**src/rtl/dadda_pkg.sv**
```systemverilog
// Shared constants and FSM state type for the dadda multiplier arbiter.
package dadda_pkg;
  localparam int MUL_IN_W       = 8;
  localparam int MUL_OUT_W      = 16;
  localparam int DADDA8_LATENCY = 5;

  typedef enum logic [1:0] {
    IDLE,
    RUN,
    DRAIN
  } arb_state_t;
endpackage

```
**src/rtl/rr_arbiter.sv**
```systemverilog
// Combinational round-robin pick: first set req at or after ptr, wrapping.
// Returns a one-hot grant plus the encoded winner; found=0 when req is empty.
module rr_arbiter #(
  parameter int NUM_REQ = 4,
  parameter int ID_W    = $clog2(NUM_REQ)
) (
  input  logic [NUM_REQ-1:0] req,
  input  logic [ID_W-1:0]    ptr,
  output logic [NUM_REQ-1:0] gnt,
  output logic [ID_W-1:0]    winner,
  output logic               found
);
  localparam logic [ID_W:0] NUM = (ID_W+1)'(NUM_REQ);

  logic [ID_W:0] idx;

  always_comb begin
    gnt    = '0;
    winner = '0;
    found  = 1'b0;
    idx    = '0;
    for (int k = 0; k < NUM_REQ; k++) begin
      idx = {1'b0, ptr} + (ID_W+1)'(k);
      if (idx >= NUM) idx = idx - NUM;
      if (!found && req[idx[ID_W-1:0]]) begin
        found  = 1'b1;
        winner = idx[ID_W-1:0];
      end
    end
    gnt[winner] = found;
  end
endmodule

```
**src/rtl/dadda_mul_arbiter.sv**
```systemverilog
// Round-robin share of one pipelined 8x8 multiplier; response MUL_LATENCY+1 cycles after accept, no backpressure.
// MUL_ARB_STATS_EN adds stat_grants, a saturating 16-bit accept counter per requester.
module dadda_mul_arbiter
  import dadda_pkg::*;
#(
  parameter int NUM_REQ     = 4,
  parameter int MUL_LATENCY = DADDA8_LATENCY,
  parameter int ID_W        = $clog2(NUM_REQ)
) (
  input  logic                          clk,
  input  logic                          rst,
  input  logic                          en,
  input  logic [NUM_REQ-1:0]            req_valid,
  input  logic [MUL_IN_W*NUM_REQ-1:0]   req_a,
  input  logic [MUL_IN_W*NUM_REQ-1:0]   req_b,
  output logic [NUM_REQ-1:0]            req_ready,
  output logic [MUL_IN_W-1:0]           mul_a,
  output logic [MUL_IN_W-1:0]           mul_b,
  input  logic [MUL_OUT_W-1:0]          mul_y,
  output logic [NUM_REQ-1:0]            resp_valid,
  output logic [MUL_OUT_W-1:0]          resp_data,
  output logic [ID_W-1:0]               resp_id,
  output logic                          idle
`ifdef MUL_ARB_STATS_EN
  ,
  output logic [16*NUM_REQ-1:0]         stat_grants
`endif
);
  arb_state_t           state_q, state_d;
  logic [ID_W-1:0]      ptr_q, ptr_d;
  logic [MUL_LATENCY-1:0] tag_vld_q, tag_vld_d;
  logic [ID_W-1:0]      tag_id_q [MUL_LATENCY];
  logic [ID_W-1:0]      tag_id_d [MUL_LATENCY];
  logic [NUM_REQ-1:0]   resp_valid_q, resp_valid_d;
  logic [MUL_OUT_W-1:0] resp_data_q, resp_data_d;
  logic [ID_W-1:0]      resp_id_q, resp_id_d;

  logic [MUL_IN_W-1:0]  a_arr [NUM_REQ];
  logic [MUL_IN_W-1:0]  b_arr [NUM_REQ];
  logic [NUM_REQ-1:0]   gnt;
  logic [ID_W-1:0]      winner;
  logic                 found;
  logic                 grant_en;
  logic                 accept;

  for (genvar i = 0; i < NUM_REQ; i++) begin : g_unpack
    assign a_arr[i] = req_a[i*MUL_IN_W +: MUL_IN_W];
    assign b_arr[i] = req_b[i*MUL_IN_W +: MUL_IN_W];
  end

  rr_arbiter #(
    .NUM_REQ(NUM_REQ),
    .ID_W   (ID_W)
  ) u_rr (
    .req   (req_valid),
    .ptr   (ptr_q),
    .gnt   (gnt),
    .winner(winner),
    .found (found)
  );

  // Grant looks at the live en, so dropping en blocks a same-cycle request.
  always_comb begin
    grant_en  = (state_q == RUN) && en && !rst;
    accept    = grant_en && found;
    req_ready = grant_en ? gnt : '0;
    mul_a     = accept ? a_arr[winner] : '0;
    mul_b     = accept ? b_arr[winner] : '0;
    ptr_d     = ptr_q;
    if (accept) ptr_d = (winner == ID_W'(NUM_REQ-1)) ? '0 : winner + 1'b1;
  end

  always_comb begin
    tag_vld_d    = '0;
    tag_id_d     = tag_id_q;
    tag_vld_d[0] = accept;
    tag_id_d[0]  = winner;
    for (int s = 1; s < MUL_LATENCY; s++) begin
      tag_vld_d[s] = tag_vld_q[s-1];
      tag_id_d[s]  = tag_id_q[s-1];
    end

    resp_valid_d = '0;
    resp_data_d  = resp_data_q;
    resp_id_d    = resp_id_q;
    if (tag_vld_q[MUL_LATENCY-1]) begin
      resp_valid_d[tag_id_q[MUL_LATENCY-1]] = 1'b1;
      resp_data_d = mul_y;
      resp_id_d   = tag_id_q[MUL_LATENCY-1];
    end
  end

  always_comb begin
    state_d = state_q;
    case (state_q)
      IDLE:    if (en) state_d = RUN;
      RUN:     if (!en) state_d = (|tag_vld_q) ? DRAIN : IDLE;
      DRAIN: begin
        if (en) state_d = RUN;
        else if (!(|tag_vld_q)) state_d = IDLE;
      end
      default: state_d = IDLE;
    endcase
  end

  always_ff @(posedge clk) begin
    if (rst) begin
      state_q      <= IDLE;
      ptr_q        <= '0;
      tag_vld_q    <= '0;
      tag_id_q     <= '{default: '0};
      resp_valid_q <= '0;
      resp_data_q  <= '0;
      resp_id_q    <= '0;
    end else begin
      state_q      <= state_d;
      ptr_q        <= ptr_d;
      tag_vld_q    <= tag_vld_d;
      tag_id_q     <= tag_id_d;
      resp_valid_q <= resp_valid_d;
      resp_data_q  <= resp_data_d;
      resp_id_q    <= resp_id_d;
    end
  end

  assign resp_valid = resp_valid_q;
  assign resp_data  = resp_data_q;
  assign resp_id    = resp_id_q;
  assign idle       = (state_q == IDLE);

`ifdef MUL_ARB_STATS_EN
  logic [15:0] cnt_q [NUM_REQ];
  logic [15:0] cnt_d [NUM_REQ];

  always_comb begin
    cnt_d = cnt_q;
    if (accept && (cnt_q[winner] != 16'hFFFF)) cnt_d[winner] = cnt_q[winner] + 16'd1;
  end

  always_ff @(posedge clk) begin
    if (rst) cnt_q <= '{default: '0};
    else     cnt_q <= cnt_d;
  end

  for (genvar i = 0; i < NUM_REQ; i++) begin : g_stats
    assign stat_grants[16*i +: 16] = cnt_q[i];
  end
`endif
endmodule
```
**config.mk**
```make
export PLATFORM = ihp-sg13g2
export DESIGN_NAME = dadda_mul_arbiter
export DESIGN_NICKNAME = d
export VERILOG_FILES = /design/src/rtl/dadda_pkg.sv /design/src/rtl/rr_arbiter.sv /design/src/rtl/dadda_mul_arbiter.sv
export SDC_FILE = /design/constraint.sdc
export NUM_CORES = 1
export LEC_CHECK = 0
export BUFFER_PORTS_ARGS = -buffer_cell sg13g2_buf_2
export CAP_MARGIN = 0
export CORE_UTILIZATION = 30
export DETAILED_ROUTE_END_ITERATION = 8
export PLACE_DENSITY = 0.53
export SETUP_SLACK_MARGIN = 0.02
export SYNTH_ARGS = -nofsm -noshare
export SYNTH_HDL_FRONTEND = slang
export SYNTH_SLANG_ARGS = --single-unit
```
**constraint.sdc**
```tcl
create_clock -name clk -period 1.9 [get_ports clk]
set_input_delay 0.285 -clock clk [delete_from_list [all_inputs] [get_ports clk]]
set_output_delay 0.285 -clock clk [all_outputs]
set_load 0.02 [all_outputs]
```
**ihp-sg13g2_excerpts/config.mk**
```make
# Excerpt of ihp-sg13g2/config.mk
# The design's config.mk overrides what is set with ?=.
export DONT_USE_CELLS += \
sg13g2_lgcp_1 \
sg13g2_sighold \
sg13g2_slgcp_1 \
sg13g2_dfrbp_2
export CORE_MARGIN ?= 17.5
export PLACE_DENSITY ?= 0.65
export MIN_ROUTING_LAYER    ?= Metal2
export MAX_ROUTING_LAYER    ?= Metal5
```
**ihp-sg13g2_excerpts/tech.lef**
```lef
# Excerpt of ihp-sg13g2/lef/sg13g2_tech.lef
LAYER Metal2
  TYPE ROUTING ;
  DIRECTION VERTICAL ;
  PITCH 0.48 ;
  WIDTH 0.20 ;
END Metal2
LAYER Metal3
  TYPE ROUTING ;
  DIRECTION HORIZONTAL ;
  PITCH 0.42 ;
  WIDTH 0.20 ;
END Metal3
LAYER Metal4
  TYPE ROUTING ;
  DIRECTION VERTICAL ;
  PITCH 0.48 ;
  WIDTH 0.20 ;
END Metal4
LAYER Metal5
  TYPE ROUTING ;
  DIRECTION HORIZONTAL ;
  PITCH 0.42 ;
  WIDTH 0.20 ;
END Metal5
# Excerpt of ihp-sg13g2/lef/sg13g2_stdcell.lef
SITE CoreSite
  CLASS CORE ;
  SIZE 0.48 BY 3.78 ;
END CoreSite
```
**ihp-sg13g2_excerpts/setRC.tcl**
```tcl
# Excerpt of ihp-sg13g2/setRC.tcl
# kohm/um and pF/um, for estimates until the routed wires are extracted.
set_layer_rc -layer Metal2 -resistance 2.53519E-03 -capacitance 1.69121E-04
set_layer_rc -layer Metal3 -resistance 1.54329E-03 -capacitance 1.82832E-04
set_layer_rc -layer Metal4 -resistance 6.31424E-04 -capacitance 1.66454E-04
set_layer_rc -layer Metal5 -resistance 6.84051E-04 -capacitance 8.57431E-05
set_wire_rc -signal -resistance 2.07259E-03 -capacitance 1.73072E-04
set_wire_rc -clock -resistance 2.48603E-03 -capacitance 1.44812E-04
```
**ihp-sg13g2_excerpts/cells.lib**
```liberty
/* Excerpt of the cell library that the flow read, with its values unchanged. It holds, for a
   selection of cell families, the type with the most total area after synthesis of run 1. It also
   covers part of the worst setup path after layout of run 1. Delay tables are given for some arcs
   of that path. Where several tables fit an arc's edges, the slowest sets its delay; tables that
   set no delay on this path are left out. The other tables are samples, cut to their first index
   points. Everything else is left out. */
/* ihp-sg13g2/lib/sg13g2_stdcell_typ_1p20V_25C.lib */
library (sg13g2_stdcell_typ_1p20V_25C) {
  delay_model : table_lookup;
  capacitive_load_unit (1,pf);
  leakage_power_unit : "1pW";
  time_unit : "1ns";
  voltage_unit : "1V";
  input_threshold_pct_fall : 50;
  input_threshold_pct_rise : 50;
  nom_temperature : 25;
  nom_voltage : 1.2;
  output_threshold_pct_fall : 50;
  output_threshold_pct_rise : 50;
  slew_lower_threshold_pct_fall : 20;
  slew_lower_threshold_pct_rise : 20;
  slew_upper_threshold_pct_fall : 80;
  slew_upper_threshold_pct_rise : 80;
  operating_conditions (sg13g2_stdcell_typ_1p20V_25C) {
    process : 1;
    temperature : 25;
    voltage : 1.2;
  }
  lu_table_template (TIMING_DELAY_7x7ds1) {
    variable_1 : input_net_transition;
    variable_2 : total_output_net_capacitance;
  }
  power_lut_template (passive_POWER_7x1ds1) {
    variable_1 : input_transition_time;
  }
  cell (sg13g2_a21o_1) {
    area : 12.7008;
    pin (X) {
      direction : "output";
      function : "((A1*A2)+B1)";
      timing () {
        related_pin : "A2";
        timing_sense : positive_unate;
        timing_type : combinational;
        when : "!B1";
        cell_fall (TIMING_DELAY_7x7ds1) {
          index_1 ("0.0186, 0.0966, 0.174, 0.3294, 0.6408, 1.263, 2.5074");
          index_2 ("0.001, 0.0234, 0.039, 0.0648, 0.108, 0.18, 0.3");
          values ( \
            "0.100553, 0.165033, 0.201213, 0.259171, 0.355489, 0.515701, 0.782203", \
            "0.131804, 0.196942, 0.23306, 0.291116, 0.387456, 0.548023, 0.814058", \
            "0.153553, 0.220067, 0.256482, 0.31468, 0.411171, 0.57123, 0.837844", \
            "0.18601, 0.25557, 0.292401, 0.350942, 0.447564, 0.607951, 0.87445", \
            "0.229472, 0.306266, 0.343796, 0.40263, 0.499519, 0.660145, 0.926723", \
            "0.282862, 0.371853, 0.412092, 0.472445, 0.56862, 0.728643, 0.996356", \
            "0.351107, 0.459021, 0.503041, 0.567354, 0.664991, 0.826321, 1.09324" \
          );
        }
      }
    }
    pin (A1) {
      direction : "input";
      capacitance : 0.00271758;
      rise_capacitance : 0.00270998;
      fall_capacitance : 0.00272519;
    }
    pin (A2) {
      direction : "input";
      capacitance : 0.00280734;
      rise_capacitance : 0.00285139;
      fall_capacitance : 0.00276328;
    }
    pin (B1) {
      direction : "input";
      capacitance : 0.00263163;
      rise_capacitance : 0.00269596;
      fall_capacitance : 0.00256731;
    }
  }
  cell (sg13g2_a21oi_1) {
    area : 9.072;
    cell_leakage_power : 114.477;
    pin (Y) {
      direction : "output";
      function : "!((A1*A2)+B1)";
    }
    pin (A1) {
      direction : "input";
      capacitance : 0.00301392;
      rise_capacitance : 0.00298592;
      fall_capacitance : 0.00304192;
    }
    pin (A2) {
      direction : "input";
      capacitance : 0.00304949;
      rise_capacitance : 0.00309582;
      fall_capacitance : 0.00300316;
    }
    pin (B1) {
      direction : "input";
      capacitance : 0.00287829;
      rise_capacitance : 0.0029488;
      fall_capacitance : 0.00280779;
    }
  }
  cell (sg13g2_dfrbpq_1) {
    area : 48.9888;
    cell_leakage_power : 510.516;
    pin (Q) {
      direction : "output";
      function : "IQ";
    }
    pin (CLK) {
      direction : "input";
      capacitance : 0.00276968;
      rise_capacitance : 0.00296935;
      fall_capacitance : 0.00253673;
      internal_power () {
        rise_power (passive_POWER_7x1ds1) {
          index_1 ("0.0186, 0.0966");
          values ( \
            "0.0110468, 0.0106605" \
          );
        }
      }
    }
    pin (D) {
      direction : "input";
      capacitance : 0.00141962;
      rise_capacitance : 0.00140953;
      fall_capacitance : 0.00142972;
    }
    pin (RESET_B) {
      direction : "input";
      capacitance : 0.00508666;
      rise_capacitance : 0.00509659;
      fall_capacitance : 0.00507838;
    }
    ff (IQ,IQN) {
      clear : "RESET_B'";
      clocked_on : "CLK";
      next_state : "D";
    }
  }
  cell (sg13g2_mux2_1) {
    area : 18.144;
    cell_leakage_power : 246.339;
    pin (X) {
      direction : "output";
      function : "(!S*A0)+(S*A1)";
      timing () {
        related_pin : "S";
        timing_sense : negative_unate;
        timing_type : combinational;
        when : "(A0 * !A1)";
        cell_fall (TIMING_DELAY_7x7ds1) {
          index_1 ("0.0186, 0.0966, 0.174, 0.3294, 0.6408, 1.263, 2.5074");
          index_2 ("0.001, 0.0234, 0.039, 0.0648, 0.108, 0.18, 0.3");
          values ( \
            "0.138607, 0.204684, 0.240811, 0.299048, 0.395457, 0.555442, 0.821987", \
            "0.171992, 0.237997, 0.274246, 0.332492, 0.428918, 0.58914, 0.855724", \
            "0.193266, 0.259153, 0.295551, 0.353757, 0.450214, 0.610351, 0.876965", \
            "0.223782, 0.289763, 0.326061, 0.384371, 0.480781, 0.640974, 0.90745", \
            "0.268417, 0.334422, 0.370815, 0.429111, 0.525507, 0.685743, 0.952196", \
            "0.330238, 0.396961, 0.433315, 0.491585, 0.588106, 0.748273, 1.01484", \
            "0.412935, 0.481315, 0.517845, 0.576458, 0.672935, 0.833431, 1.0999" \
          );
        }
      }
    }
    pin (A0) {
      direction : "input";
      capacitance : 0.00278055;
      rise_capacitance : 0.00282301;
      fall_capacitance : 0.00273808;
    }
    pin (A1) {
      direction : "input";
      capacitance : 0.00288461;
      rise_capacitance : 0.0029269;
      fall_capacitance : 0.00284232;
    }
    pin (S) {
      direction : "input";
      capacitance : 0.00505031;
      rise_capacitance : 0.00509659;
      fall_capacitance : 0.00500403;
    }
  }
  cell (sg13g2_nand2b_1) {
    area : 9.072;
    cell_leakage_power : 128.618;
    pin (Y) {
      direction : "output";
      function : "!(!A_N*B)";
      timing () {
        related_pin : "A_N";
        timing_sense : positive_unate;
        timing_type : combinational;
        cell_fall (TIMING_DELAY_7x7ds1) {
          index_1 ("0.0186, 0.0966, 0.174, 0.3294, 0.6408, 1.263, 2.5074");
          index_2 ("0.001, 0.0234, 0.039, 0.0648, 0.108, 0.18, 0.3");
          values ( \
            "0.0626503, 0.158686, 0.222765, 0.32854, 0.505194, 0.799829, 1.29049", \
            "0.0948581, 0.191487, 0.25572, 0.361616, 0.538731, 0.83314, 1.32399", \
            "0.11484, 0.211766, 0.276001, 0.381948, 0.558875, 0.853438, 1.34449", \
            "0.142651, 0.240671, 0.305152, 0.411212, 0.588038, 0.882696, 1.37386", \
            "0.179495, 0.280579, 0.34457, 0.450354, 0.627321, 0.922105, 1.41301", \
            "0.224471, 0.333789, 0.397423, 0.502937, 0.67897, 0.973889, 1.46451", \
            "0.27708, 0.403655, 0.467955, 0.573956, 0.750569, 1.04411, 1.53455" \
          );
        }
      }
    }
    pin (A_N) {
      direction : "input";
      capacitance : 0.00224218;
      rise_capacitance : 0.0022721;
      fall_capacitance : 0.00221226;
    }
    pin (B) {
      direction : "input";
      capacitance : 0.00302537;
      rise_capacitance : 0.00314371;
      fall_capacitance : 0.00290704;
    }
  }
  cell (sg13g2_o21ai_1) {
    area : 9.072;
    cell_leakage_power : 126.64;
    pin (Y) {
      direction : "output";
      function : "!((A1+A2)*B1)";
    }
    pin (A1) {
      direction : "input";
      capacitance : 0.00337155;
      rise_capacitance : 0.00346418;
      fall_capacitance : 0.00327892;
    }
    pin (A2) {
      direction : "input";
      capacitance : 0.0033406;
      rise_capacitance : 0.00352754;
      fall_capacitance : 0.00315366;
    }
    pin (B1) {
      direction : "input";
      capacitance : 0.00320963;
      rise_capacitance : 0.00329962;
      fall_capacitance : 0.00311964;
    }
  }
}
```
The excerpt's cells in the synthesized netlist of run 1
- cells by type (library cell ; number ; total area (um2)):
    dfrbpq_1 ; 41 ; 2008.5
    a21oi_1 ; 36 ; 326.6
    mux2_1 ; 16 ; 290.3
    nand2b_1 ; 24 ; 217.7
    a21o_1 ; 16 ; 203.2
    o21ai_1 ; 20 ; 181.4
    types not in the excerpt (21) ; 105 ; 921.7
    total ; 258 ; 4149.5

Cell delays on the worst setup path of the routed design of run 1
With extracted wires. A load is pins plus wire; the timer also models wire resistance, so a delay can differ from the table's value at that load.
- kind: register -> output
- launch clock arrival: 0.2225 ns
- arcs (library cell ; arc ; edges ; input wire delay (ns) ; slew at the input (ns) ; fanout ; load (pF) ; cell delay (ns) ; output arrival (ns)):
    dfrbpq_1 ; CLK to Q ; rise to fall ; 0.0000 ; 0.0433 ; 4 ; 0.0206 ; 0.2139 ; 0.4363
    nand2b_1 ; A_N to Y ; fall to fall ; 0.0004 ; 0.0708 ; 2 ; 0.0070 ; 0.1101 ; 0.5468
    and4_1 ; C to X ; fall to fall ; 0.0000 ; 0.0545 ; 2 ; 0.0099 ; 0.1141 ; 0.6610
    nor2_1 ; B to Y ; fall to rise ; 0.0001 ; 0.0433 ; 3 ; 0.0114 ; 0.1060 ; 0.7671
    buf_2 ; A to X ; rise to rise ; 0.0001 ; 0.1112 ; 5 ; 0.0301 ; 0.1432 ; 0.9104
    buf_2 ; A to X ; rise to rise ; 0.0005 ; 0.0722 ; 8 ; 0.0498 ; 0.1564 ; 1.0673
    mux2_1 ; S to X ; rise to fall ; 0.0009 ; 0.1082 ; 1 ; 0.0056 ; 0.1886 ; 1.2568
    a21o_1 ; A2 to X ; fall to fall ; 0.0000 ; 0.0410 ; 1 ; 0.0034 ; 0.1166 ; 1.3735
    buf_2 ; A to X ; fall to fall ; 0.0000 ; 0.0288 ; 1 ; 0.0250 ; 0.0978 ; 1.4713
- data arrival time: 1.4717 ns
- data required time: 1.6150 ns
- slack: 0.1433 ns

==> summary.md, run 1 <==
The count of nets left with antenna violations once routing finished came out at 0. Summed over all layers, the routed wires come to 10400 microns. Across every metal layer, demand over resource in global routing totals 5.99%. The kind of start point of the critical path was a flop. The cell area that synthesis handed to floorplanning was 4150 sq um. The internal power consumption was 1.47 mW; the per-cell via count in the routed design was 5.00. Switching share of power: 16.5%. Entering global routing, the biggest net connects 9 pins. The tools report the required time of the worst setup path as 1620 ps.

Dividing the detail-routed wire length by the instance count gives 23.1 microns. Setup repair after global routing left no endpoint under its margin. The proportion of netlist area held by the largest area contributor was 48.4%. The leading cell type by number of instances after synthesis was sg13g2_dfrbpq_1.

STA classifies the critical path endpoint as a primary output. Detailed routing inserted a total of 2258 vias. The initial antenna violation count came out at 0. After synthesis, the cell types taking the most area are sg13g2_dfrbpq_1 48%, sg13g2_a21oi_1 7.9%, sg13g2_mux2_1 7.0%, sg13g2_nand2b_1 5.2%, sg13g2_a21o_1 4.9%.

Registers are responsible for 67.1% of the overall power. The combinational cell fraction of total power was 11.3%. IR analysis of the VDD net gives a maximum drop of 3.56 mV. Clock-pin slew was measured on the worst setup and hold paths at 40 ps. The first global-routing pass estimated 15600 microns of wire. The clock reaches the later pin of the worst-skew pair after 220 ps. The share of layout cells above drive strength 1 came out at 31.6%. Via count of the first global-routing pass: 2409. The clock network burns 21.6% of the power. TritonCTS built the clock tree. The run gives 488 nW as the static leakage power.

Summed over all nets, the half-perimeter wirelength after detailed placement is 8770 microns. From left edge to right edge, the die measures 153 microns. The number of different library cells in the post-synthesis netlist was 27. Setup violation total in the final timing report: 0. The tightest hold path in the finished design has a slack of 196 ps. The run gives 0 as the total inserted antenna cells. CTS built an H-tree with a depth of 3.

For this design the ratio of total power to cell area is 302 nW/um^2. For this run, the detailed router's first-pass iteration total came to 4. The layout-stage area growth over the synthesis result is 40.6%. Type of the worst setup path: flop to primary output.

The worst hold path belongs to the class input port to flop. The tool flagged a number of max-cap violations equal to 0. The number of CTS-inserted buffers is 9. The number of cells produced by synthesis is 258, and the area enclosed by the die boundary is 23300 sq um. Ranked by instance count, the synthesized netlist is headed by 41 x sg13g2_dfrbpq_1, 36 x sg13g2_a21oi_1, 24 x sg13g2_nand2b_1, 20 x sg13g2_nand2_1, 20 x sg13g2_o21ai_1.

The final core utilization came out at 43.9%. The logs give 0 for the final-report max-slew violation count and 0 for the post-detailed-route DRC marker count. Between clock sinks in the finished design, the worst skew comes to 1.77 ps. For the hold violation count in the final report, the log shows 0.

The cell sitting at the root of the clock tree is a sg13g2_buf_4. The detailed router finished its first iteration with 97 violations. A synthesized cell averages 16.1 sq um. The run finished with clean final reports.

Summed over all failing endpoints, the final setup total negative slack is 0 ps. Measured against its own limit, the worst slew margin works out to 87.8%. The tools report the cell total after placement as 436.

The floorplan has 30 rows. Measured along the y axis, the die boundary spans 153 microns. The synthesized design contains 41 register bits.

The biggest area contributor in the post-synthesis netlist is sg13g2_dfrbpq_1. For the number of tap instances, the log shows 0. Counting every sink on the clock net gives 41. The number of buffers added to fix hold violations after cts was 0. The core box area is 13300 sq um, and the switching power of the nets is 0.291 mW. For the worst reg-to-reg setup slack, the log shows 830 ps. In this run the count of I/O pins placed on the die edge is 130.

For the number of warnings reported in the yosys synthesis log, the log shows 1. The ratio of final minimum period to clock period is 92.5%, and the layout net count is 534. For this run, the top clock speed supported by timing is 569 MHz. The weighted congestion at the end of routability-driven global placement was 0.633. In this run the worst path has a maximum fanout of 8. For the worst setup path, the data arrival time is 1470 ps. Summing the sequential cell areas from Yosys gives 48.4% of the chip area. The initial utilization of the core area, before any placement, comes to 31.2%. The most used flip-flop cell after synthesis is sg13g2_dfrbpq_1. The logs give 1.76 mW for the total power of the final layout and 0 for the total global routing overflow. Buffers placed on the I/O ports in this run total 129.

The final period demand of the worst path was 1760 ps. Maximum number of buffers from clock root to sink: 2. The number of standard cells in the final layout excluding fillers is 452, and the worst-margin pin slew is 305 ps.

The max-fanout violation count was 0.
==> worst paths after layout <==
check,from,end,cells after the start
max,ptr_q[0],mul_a[4],8
min,en,state_q[1],2
max reg2reg,ptr_q[1],ptr_q[1],6
min reg2reg,tag_id_d[5],tag_id_d[3],1
==> through the flow <==
step                      cell area (sq um)  worst slack, ps
after floorplan                        4440              439
after detailed placement               5660              198
after CTS                              5830              119
after global placement                 5660              223
after global routing                   5830             24.2
final                                  5830              143
==> cells by family (layout without fill, tap and decap cells) <==
group	after synthesis	count (layout)	synth area share [%]
DFF	41	41	48.4
AOI/OAI and AO/OA	73	73	17.5
buffers and inverters	25	179	4.59
muxes	16	16	7.00
and+or+nand+nor	100	100	21.6
other	1	41	0.175
xor gates and xnor gates	2	2	0.700
==> cells in the final DEF (no fill, tap or decap), types with 4 or more instances in the layout <==
master / instances
sg13g2_buf_2: 132
sg13g2_dfrbpq_1: 41
sg13g2_tiehi: 41
sg13g2_a21oi_1: 36
sg13g2_buf_1: 27
sg13g2_nand2b_1: 24
sg13g2_nand2_1: 20
sg13g2_o21ai_1: 20
sg13g2_nor2b_1: 16
sg13g2_mux2_1: 16
sg13g2_nand3_1: 16
sg13g2_a21o_1: 16
sg13g2_inv_1: 11
sg13g2_nor2_1: 9
sg13g2_buf_4: 9
sg13g2_nor4_1: 4
==> final cells by class <==
cell class | count | area, sq um
Inverter | 4 | 21.8
Fill cell | 852 | 7450
Sequential cell | 41 | 2010
Timing Repair Buffer | 159 | 1390
Clock inverter | 7 | 38.1
Tie cell | 41 | 298
Multi-Input combinational cell | 191 | 1940
Clock buffer | 9 | 131
==> registers in the layout, indices dropped and copies added (netlist names) <==
name	cells
ptr_q	2
resp_data	16
resp_id	2
resp_valid	4
state_q	2
tag_id_d	8
tag_id_q	2
tag_vld_q	5
==> timing repair <==
item,4_1_cts,5_1_grt
endpoints found under the setup margin,0,1
resized for setup,0,1
setup buffers,0,0
==> critical path, stage by stage (launching register included) <==
cell	delay, ps
sg13g2_dfrbpq_1	210
sg13g2_nand2b_1	110
sg13g2_and4_1	110
sg13g2_nor2_1	110
sg13g2_buf_2	140
sg13g2_buf_2	160
sg13g2_mux2_1	190
sg13g2_a21o_1	120
sg13g2_buf_2	100
==> power by group through the flow <==
stage	logic (mW)	clock network [mW]	registers, mW
6_report	0.200	0.380	1.18
3_5_place_dp	0.198	0	1.20
5_1_grt	0.219	0.434	1.18
2_1_floorplan	0.110	0	1.19
3_3_place_gp	0.195	0	1.20
4_1_cts	0.199	0.400	1.18
==> metal layers <==
metal	track usage [%]	up-vias	routed length [microns]
Metal3	10.5	31	5140
Metal1	-	1261	-
Metal5	0	-	0
Metal2	13.8	966	5170
Metal4	0	0	114
Note: power is estimated with default switching activity, not from simulation.
==> run 2: changes to the inputs <==
--- a/config.mk
+++ b/config.mk
@@ -5,7 +5,7 @@
 export SDC_FILE = /design/constraint.sdc
 export NUM_CORES = 1
 export LEC_CHECK = 0
-export BUFFER_PORTS_ARGS = -buffer_cell sg13g2_buf_2
+export BUFFER_PORTS_ARGS = -buffer_cell sg13g2_buf_1
 export CAP_MARGIN = 0
 export CORE_UTILIZATION = 30
 export DETAILED_ROUTE_END_ITERATION = 8
==> constraint.sdc (replaced) <==
create_clock -name clk -period 2.08 [get_ports clk]
set_input_delay 0.312 -clock clk [delete_from_list [all_inputs] [get_ports clk]]
set_output_delay 0.312 -clock clk [all_outputs]
set_load 0.02 [all_outputs]
==> summary.md, run 2 (synthesized netlist as in run 1, its figures left out) <==
In the layout the commonest cells are 158 x sg13g2_buf_1, 41 x sg13g2_dfrbpq_1, 41 x sg13g2_tiehi. Derived from the worst setup path, the maximum achievable clock frequency is 527 MHz. IR analysis of the VDD net gives a maximum drop of 5.76 mV. For the worst setup path, the data required time is 1770 ps. The total inserted antenna cells was 0. In this run the worst setup path begins at ptr_q[0].

The routed design has 9860 microns of wire. The per-cell via count in the routed design came out at 4.93. Class of the worst hold path: input port to flop. The tools report the number of CTS-inserted buffers as 9. 130 I/O pins were placed. Walking the worst path, the cells encountered are nor2b_1 -> nor4_2 -> buf_1 -> buf_1 -> buf_1 -> o21ai_1 -> a21oi_1 -> a21o_1 -> buf_1. Buffers added to address setup during post-CTS repair amount to 0.

TritonCTS built the clock tree. Hold timing on the final database bottoms out at a slack of 233 ps. The clock transition at the register clock pins on the worst setup and hold paths after CTS was 40 ps; the setup violation total in the final timing report was 0.

The ratio of final minimum period to clock period was 91.2%; the hold violation count in the final report was 0. The detailed router placed 2233 vias in this run. Switching power of the nets: 0.266 mW. Summed over all failing endpoints, the final setup total negative slack is 0 ps.

In this run the power density over the cells is 283 nW/um^2. In this run the critical register-to-register path is launched from ptr_q[0]. The register with the most flip-flops in the layout has 16 of them. Dividing the detail-routed wire length by the instance count gives 21.8 microns. The clock reaches the later pin of the worst-skew pair after 220 ps.

Once detailed placement completed, the half-perimeter wirelength came to 8320 microns. In the routed design, unresolved DRC markers number 0. The setup path with the least slack is of type flop to primary output. Relative to the synthesized area, the layout overhead comes to 35.3%. X dimension of the die: 153 microns. Most frequent standard cell in the layout excluding fill and tap cells: sg13g2_buf_1. Buffers placed on the I/O ports in this run total 129. After detailed routing, the wire length on Metal2 is 5110 microns. The number of tap instances is 0, and the filler cell count in the final layout is 886. Cell internal power was estimated by the tool at 1.32 mW.

The path depth of the worst reg2reg path is 6. The number of buffers and inverters on the critical path is 4. The initial antenna violation count was 0; the final period demand of the worst path was 1900 ps. For the max-fanout violation count, the log shows 0. The logs give 0 for the number of gates resized after cts and 1.92 ps for the worst setup skew after layout. The via count of the first global-routing pass was 2440; the starting density of the core was 31.2%.

The first detailed-routing pass took 4 iterations. The run gives 86.7% as the worst relative slew slack. Setup repair after global routing could not meet its margin everywhere. Worst-margin pin slew: 334 ps. In this design, the largest share of critical-path delay is due to buffers and inverters. Routability-driven placement finished with a final weighted congestion of 0.604.

In this run the deepest clock path goes through 2 buffers. Core box area: 13300 sq um. At the placement stage, the worst setup path has a slack of 179 ps. Data arrives at the worst endpoint at 1590 ps.

STA classifies the critical path startpoint as a flop. Once placement finished, the instance area stood at 5440 sq um. The number of H-tree branching levels was 3. The site row count was 30; the post-route worst setup slack was 183 ps. The root buffer cell chosen for the clock tree is sg13g2_buf_4.

Number of buffers added to fix hold violations after cts: 0. CTS saw 41 sinks. The run gives 900 ps as the worst reg-to-reg setup slack. The Metal3 routed wirelength came out at 4660 microns. Die height: 153 microns. Entering global routing, the biggest net connects 9 pins.

Global routing finished with a remaining overflow of 0. The flow ran to the end, and the final reports show no timing, DRC or antenna violations. Slowest stage cell on the critical path: sg13g2_dfrbpq_1.

The post-route netlist has 3.09% of its cells at a drive strength greater than 1. The depth of the critical timing path with buffers and inverters included is 9. In this design, the critical path's most frequently occurring cell is sg13g2_buf_1. The worst register-to-register path ends at ptr_q[1]. Total track usage: 5.80%. Following the worst setup path forward leads to its endpoint at mul_a[4]. Area enclosed by the die boundary: 23300 sq um. The first global-routing pass estimated 15300 microns of wire. For the portion of total power attributed to sequential cells, the log shows 67.8%. The first routing iteration left 70 violations.

The logs give 91 microns for the Metal4 wire length and 535 for the layout net count. Combinational cells account for 10.3% of the total power. The count of nets left with antenna violations once routing finished came out at 0. The share of total power dissipated in the clock network is 21.9%. Critical path capture point type: a primary output. The logs give 490 nW for the static leakage power and 0 for the final-report max-slew violation count. Net switching is 16.7% of the power.

The post-route standard cell area excluding fillers is 5620 sq um, and the total power of the final layout is 1.59 mW. The tool flagged a number of max-cap violations equal to 0. In this design, the stage delay of the slowest critical-path cell is 230 ps. Of all nets on the critical path, the largest fanout is 8.
-- run 2: power groups by stage --
stage | combinational, mW | sequential, mW | clock [mW]
2_1_floorplan | 0.100 | 1.09 | 0
3_3_place_gp | 0.161 | 1.09 | 0
3_5_place_dp | 0.162 | 1.09 | 0
4_1_cts | 0.163 | 1.08 | 0.365
5_1_grt | 0.183 | 1.08 | 0.394
6_report | 0.164 | 1.08 | 0.349
-- run 2: layout make-up --
class	count	area (sq um)	area share (%)
flip-flops and latches	41	2010	35.8
repair buffers	160	1170	20.8
clock buffers	9	131	2.33
multi-input cells	191	1950	34.7
clock inverters	7	38.1	0.679
inverters	4	21.8	0.388
tie cells	41	298	5.30
-- run 2: worst min path at each step --
stage	cells past startpoint	startpoint	end	slack [ps]
3_5_place_dp	1	tag_id_d[4]	tag_id_d[2]	250
2_1_floorplan	1	tag_id_d[2]	tag_id_d[0]	250
5_1_grt	2	en	state_q[1]	220
6_report	2	en	state_q[1]	230
4_1_cts	2	en	state_q[1]	220
3_3_place_gp	1	tag_id_d[1]	tag_id_q[1]	250
-- run 2: per-layer routing --
| metal | GRT usage, % | share of wire [%] | up-vias |
|---|---|---|---|
| Metal2 | 14.2 | 52 | 954 |
| Metal1 | - | - | 1267 |
| Metal4 | 0 | 0.92 | 0 |
| Metal3 | 9.55 | 47 | 12 |
| Metal5 | 0 | 0 | - |
-- run 2: stage by stage --
stage | utilization, % | std cells
after floorplan | - | 298
after global placement | 41.0 | 437
after detailed placement | 41.0 | 437
after CTS | 42.2 | 453
after global routing | 42.3 | 453
final | 42.3 | 453
-- run 2: worst reg2reg max path: cells and delay by family (launching register included) --
family / cells / stage delay [ps]
DFF: 1 / 210
AOI/OAI and AO/OA: 1 / 70
xor gates and xnor gates: 1 / 100
and+or+nand+nor: 3 / 500
buffers and inverters: 1 / 180
==> run 3: changes to the inputs <==
--- a/config.mk
+++ b/config.mk
@@ -7,9 +7,9 @@
 export LEC_CHECK = 0
 export BUFFER_PORTS_ARGS = -buffer_cell sg13g2_buf_1
 export CAP_MARGIN = 0
-export CORE_UTILIZATION = 30
+export CORE_UTILIZATION = 51
 export DETAILED_ROUTE_END_ITERATION = 8
-export PLACE_DENSITY = 0.53
+export PLACE_DENSITY = 0.85
 export SETUP_SLACK_MARGIN = 0.02
 export SYNTH_ARGS = -nofsm -noshare
 export SYNTH_HDL_FRONTEND = slang
==> summary.md, run 3 (synthesized netlist as in run 1, its figures left out) <==
The run finished with clean final reports. After the last flow step, the layout net total stands at 536. In the routed layout, each cell is associated on average with a via count of 5.16. Net switching is 17.0% of the power. The library cells used most frequently in the layout, excluding fill and tap cells, are 158 x sg13g2_buf_1, 41 x sg13g2_dfrbpq_1, 41 x sg13g2_tiehi. Summed negative setup slack over all endpoints: 0 ps. The run gives 1590 ps as the data arrival time at the worst-slack endpoint. In this run the worst path has a maximum fanout of 8. The internal power consumption was 1.33 mW; the worst-margin pin slew was 346 ps. Across the routed clock network, the largest skew measured is 4.29 ps. Post-detailed-route DRC marker count: 0.

The worst hold path belongs to the class input port to flop. The run gives 0 as the final-report max-slew violation count. The combinational cell fraction of total power was 10.5%. Average routed wire per standard cell: 22.5 microns. The most frequent standard cell in the layout excluding fill and tap cells is sg13g2_buf_1.

For the HPWL after detailed placement, the log shows 8620 microns. Hold violation count in the final report: 0. Final period demand of the worst path: 1900 ps. After global routing, the most crowded layer is Metal2. The worst setup path is of the input port to primary output kind.

The total inserted antenna cells was 0. The wire length of the first global-routing pass was 15500 microns; the layout-stage area growth over the synthesis result was 35.7%. Entering global routing, the biggest net connects 9 pins. At the later pin of the worst-skew pair, clock insertion delay measures 220 ps.

The total track usage was 8.99%. The cell family contributing the most delay on the critical path is buffers and inverters. The critical path contains buffers and inverters numbering 4 combined.

The ratio of final minimum period to clock period works out to 91.6%. The tools report the number of max-capacitance violations reported as 0. In this run the remaining antenna-violating nets after routing total 0. The power density relative to cell area works out to 284 nW/um^2. The overall via count from detail_route is 2344. Of the total power, the clock network draws 22.0%. Weighted congestion at the end of routability-driven global placement: 0.612.

For this design the total switching power over the nets is 0.271 mW. The run gives 525 MHz as the timing-limited maximum frequency. The floorplan has 23 rows.

The logs give 53.2% for the starting density of the core and 7800 sq um for the core box area. Clock tree synthesis found a total of 41 sinks. Of the cells placed in the final design, the portion with a size suffix greater than 1 is 3.30%. Pin placement for this block handled 130 I/O pins. Across the placement rows, the number of tap cells is 0.

The logs give 0 for the total global routing overflow and 24.6% for the Metal2 track demand over resource. The run gives 0 as the max-fanout violation count. STA classifies the critical path endpoint as a primary output. Setup repair after global routing left no endpoint under its margin.

After clock tree synthesis, the clock-pin slew on the worst setup and hold paths is 40 ps. For the required time of the worst setup path, the log shows 1770 ps. The worst relative slew slack was 86.2%; the DRC violation total after the first TritonRoute iteration was 129.

The number of clock buffers added by TritonCTS is 9. The run gives 15700 sq um as the area enclosed by the die boundary. The logs give 10200 microns for the final wirelength and 12.8% for the Metal3 usage.

The critical path goes through buf_1 -> nor2_1 -> nor4_2 -> buf_1 -> buf_1 -> o21ai_1 -> a21oi_1 -> a21o_1 -> buf_1. The die height came out at 125 microns. Slowest stage cell on the critical path: sg13g2_nor4_2.

The die is 125 microns wide. The H-tree was split into 3 levels. Setup violations remaining at the end of the flow were counted as 0.

Before antenna repair, the detailed router went through 4 iterations. Input and output buffers added on the ports amount to 129. The run gives 2379 as the via count of the first global-routing pass.

IR analysis of the VDD net gives a maximum drop of 2.46 mV. STA classifies the critical path startpoint as an input port. The tools report the root buffer cell as sg13g2_buf_4.

The register with the most flip-flops in the layout has 16 of them. The initial antenna violation count was 0. TritonCTS built the clock tree. The global routing usage on Metal4 was 0.0913%; the portion of total power attributed to sequential cells was 67.5%.

Maximum number of buffers from clock root to sink: 2. The largest stage delay on the critical path was 280 ps. In this design, the critical path's most frequently occurring cell is sg13g2_buf_1.

The total power of the final layout is 1.60 mW. The analysis attributes to cell leakage a power of 157 nW.
-- run 3: layout make-up --
class	instances	area, sq um
clock buffer	9	131
clock inverter	7	38.1
fill	394	2170
inverter	4	21.8
multi-input combinational	191	1950
sequential	41	2010
tie	41	298
timing repair buffer	161	1190
-- run 3: power groups by stage --
stage          clock (mW)  combinational, mW  sequential [mW]
3_3_place_gp            0              0.159             1.09
3_5_place_dp            0              0.164             1.09
2_1_floorplan           0              0.100             1.09
4_1_cts             0.359              0.165             1.08
5_1_grt             0.390              0.185             1.08
6_report            0.352              0.167             1.08
-- run 3: path summary, 6_finish.rpt --
| check | start | endpoint | slack, ps | cells past startpoint |
|---|---|---|---|---|
| setup / recovery | req_valid[1] | mul_a[6] | 180 | 9 |
| hold / removal | en | state_q[1] | 230 | 2 |
| setup reg to reg | ptr_q[0] | ptr_q[1] | 900 | 6 |
| hold reg to reg | tag_id_d[3] | tag_id_d[1] | 260 | 1 |
-- run 3: stage by stage --
step	instances	util [%]	hold WS (ps)	cell area, sq um	setup slack (ps)
after floorplan	298	-	246	4440	565
after global placement	435	69.7	249	5440	177
after detailed placement	435	69.7	249	5440	145
after CTS	451	71.8	226	5600	109
after global routing	454	72.2	226	5630	27.5
final	454	72.2	234	5630	176
-- run 3: timing repair --
item,4_1_cts,5_1_grt
resized for setup,0,1
endpoints found under the setup margin,0,14
hold buffers,0,0
setup buffers,0,3
-- run 3: worst register-to-register path, delay by kind of cell (launching register included) --
kind	cells	stage delay (ps)
AOI/OAI and AO/OA	1	80
xor gates and xnor gates	1	100
buffers and inverters	1	140
DFF	1	220
and+or+nand+nor	3	520
-- run 3: per-layer routing --
| layer | vias up | wire, microns |
|---|---|---|
| Metal3 | 65 | 4260 |
| Metal1 | 1265 | - |
| Metal2 | 1014 | 5660 |
| Metal4 | 0 | 322 |
| Metal5 | - | 0 |
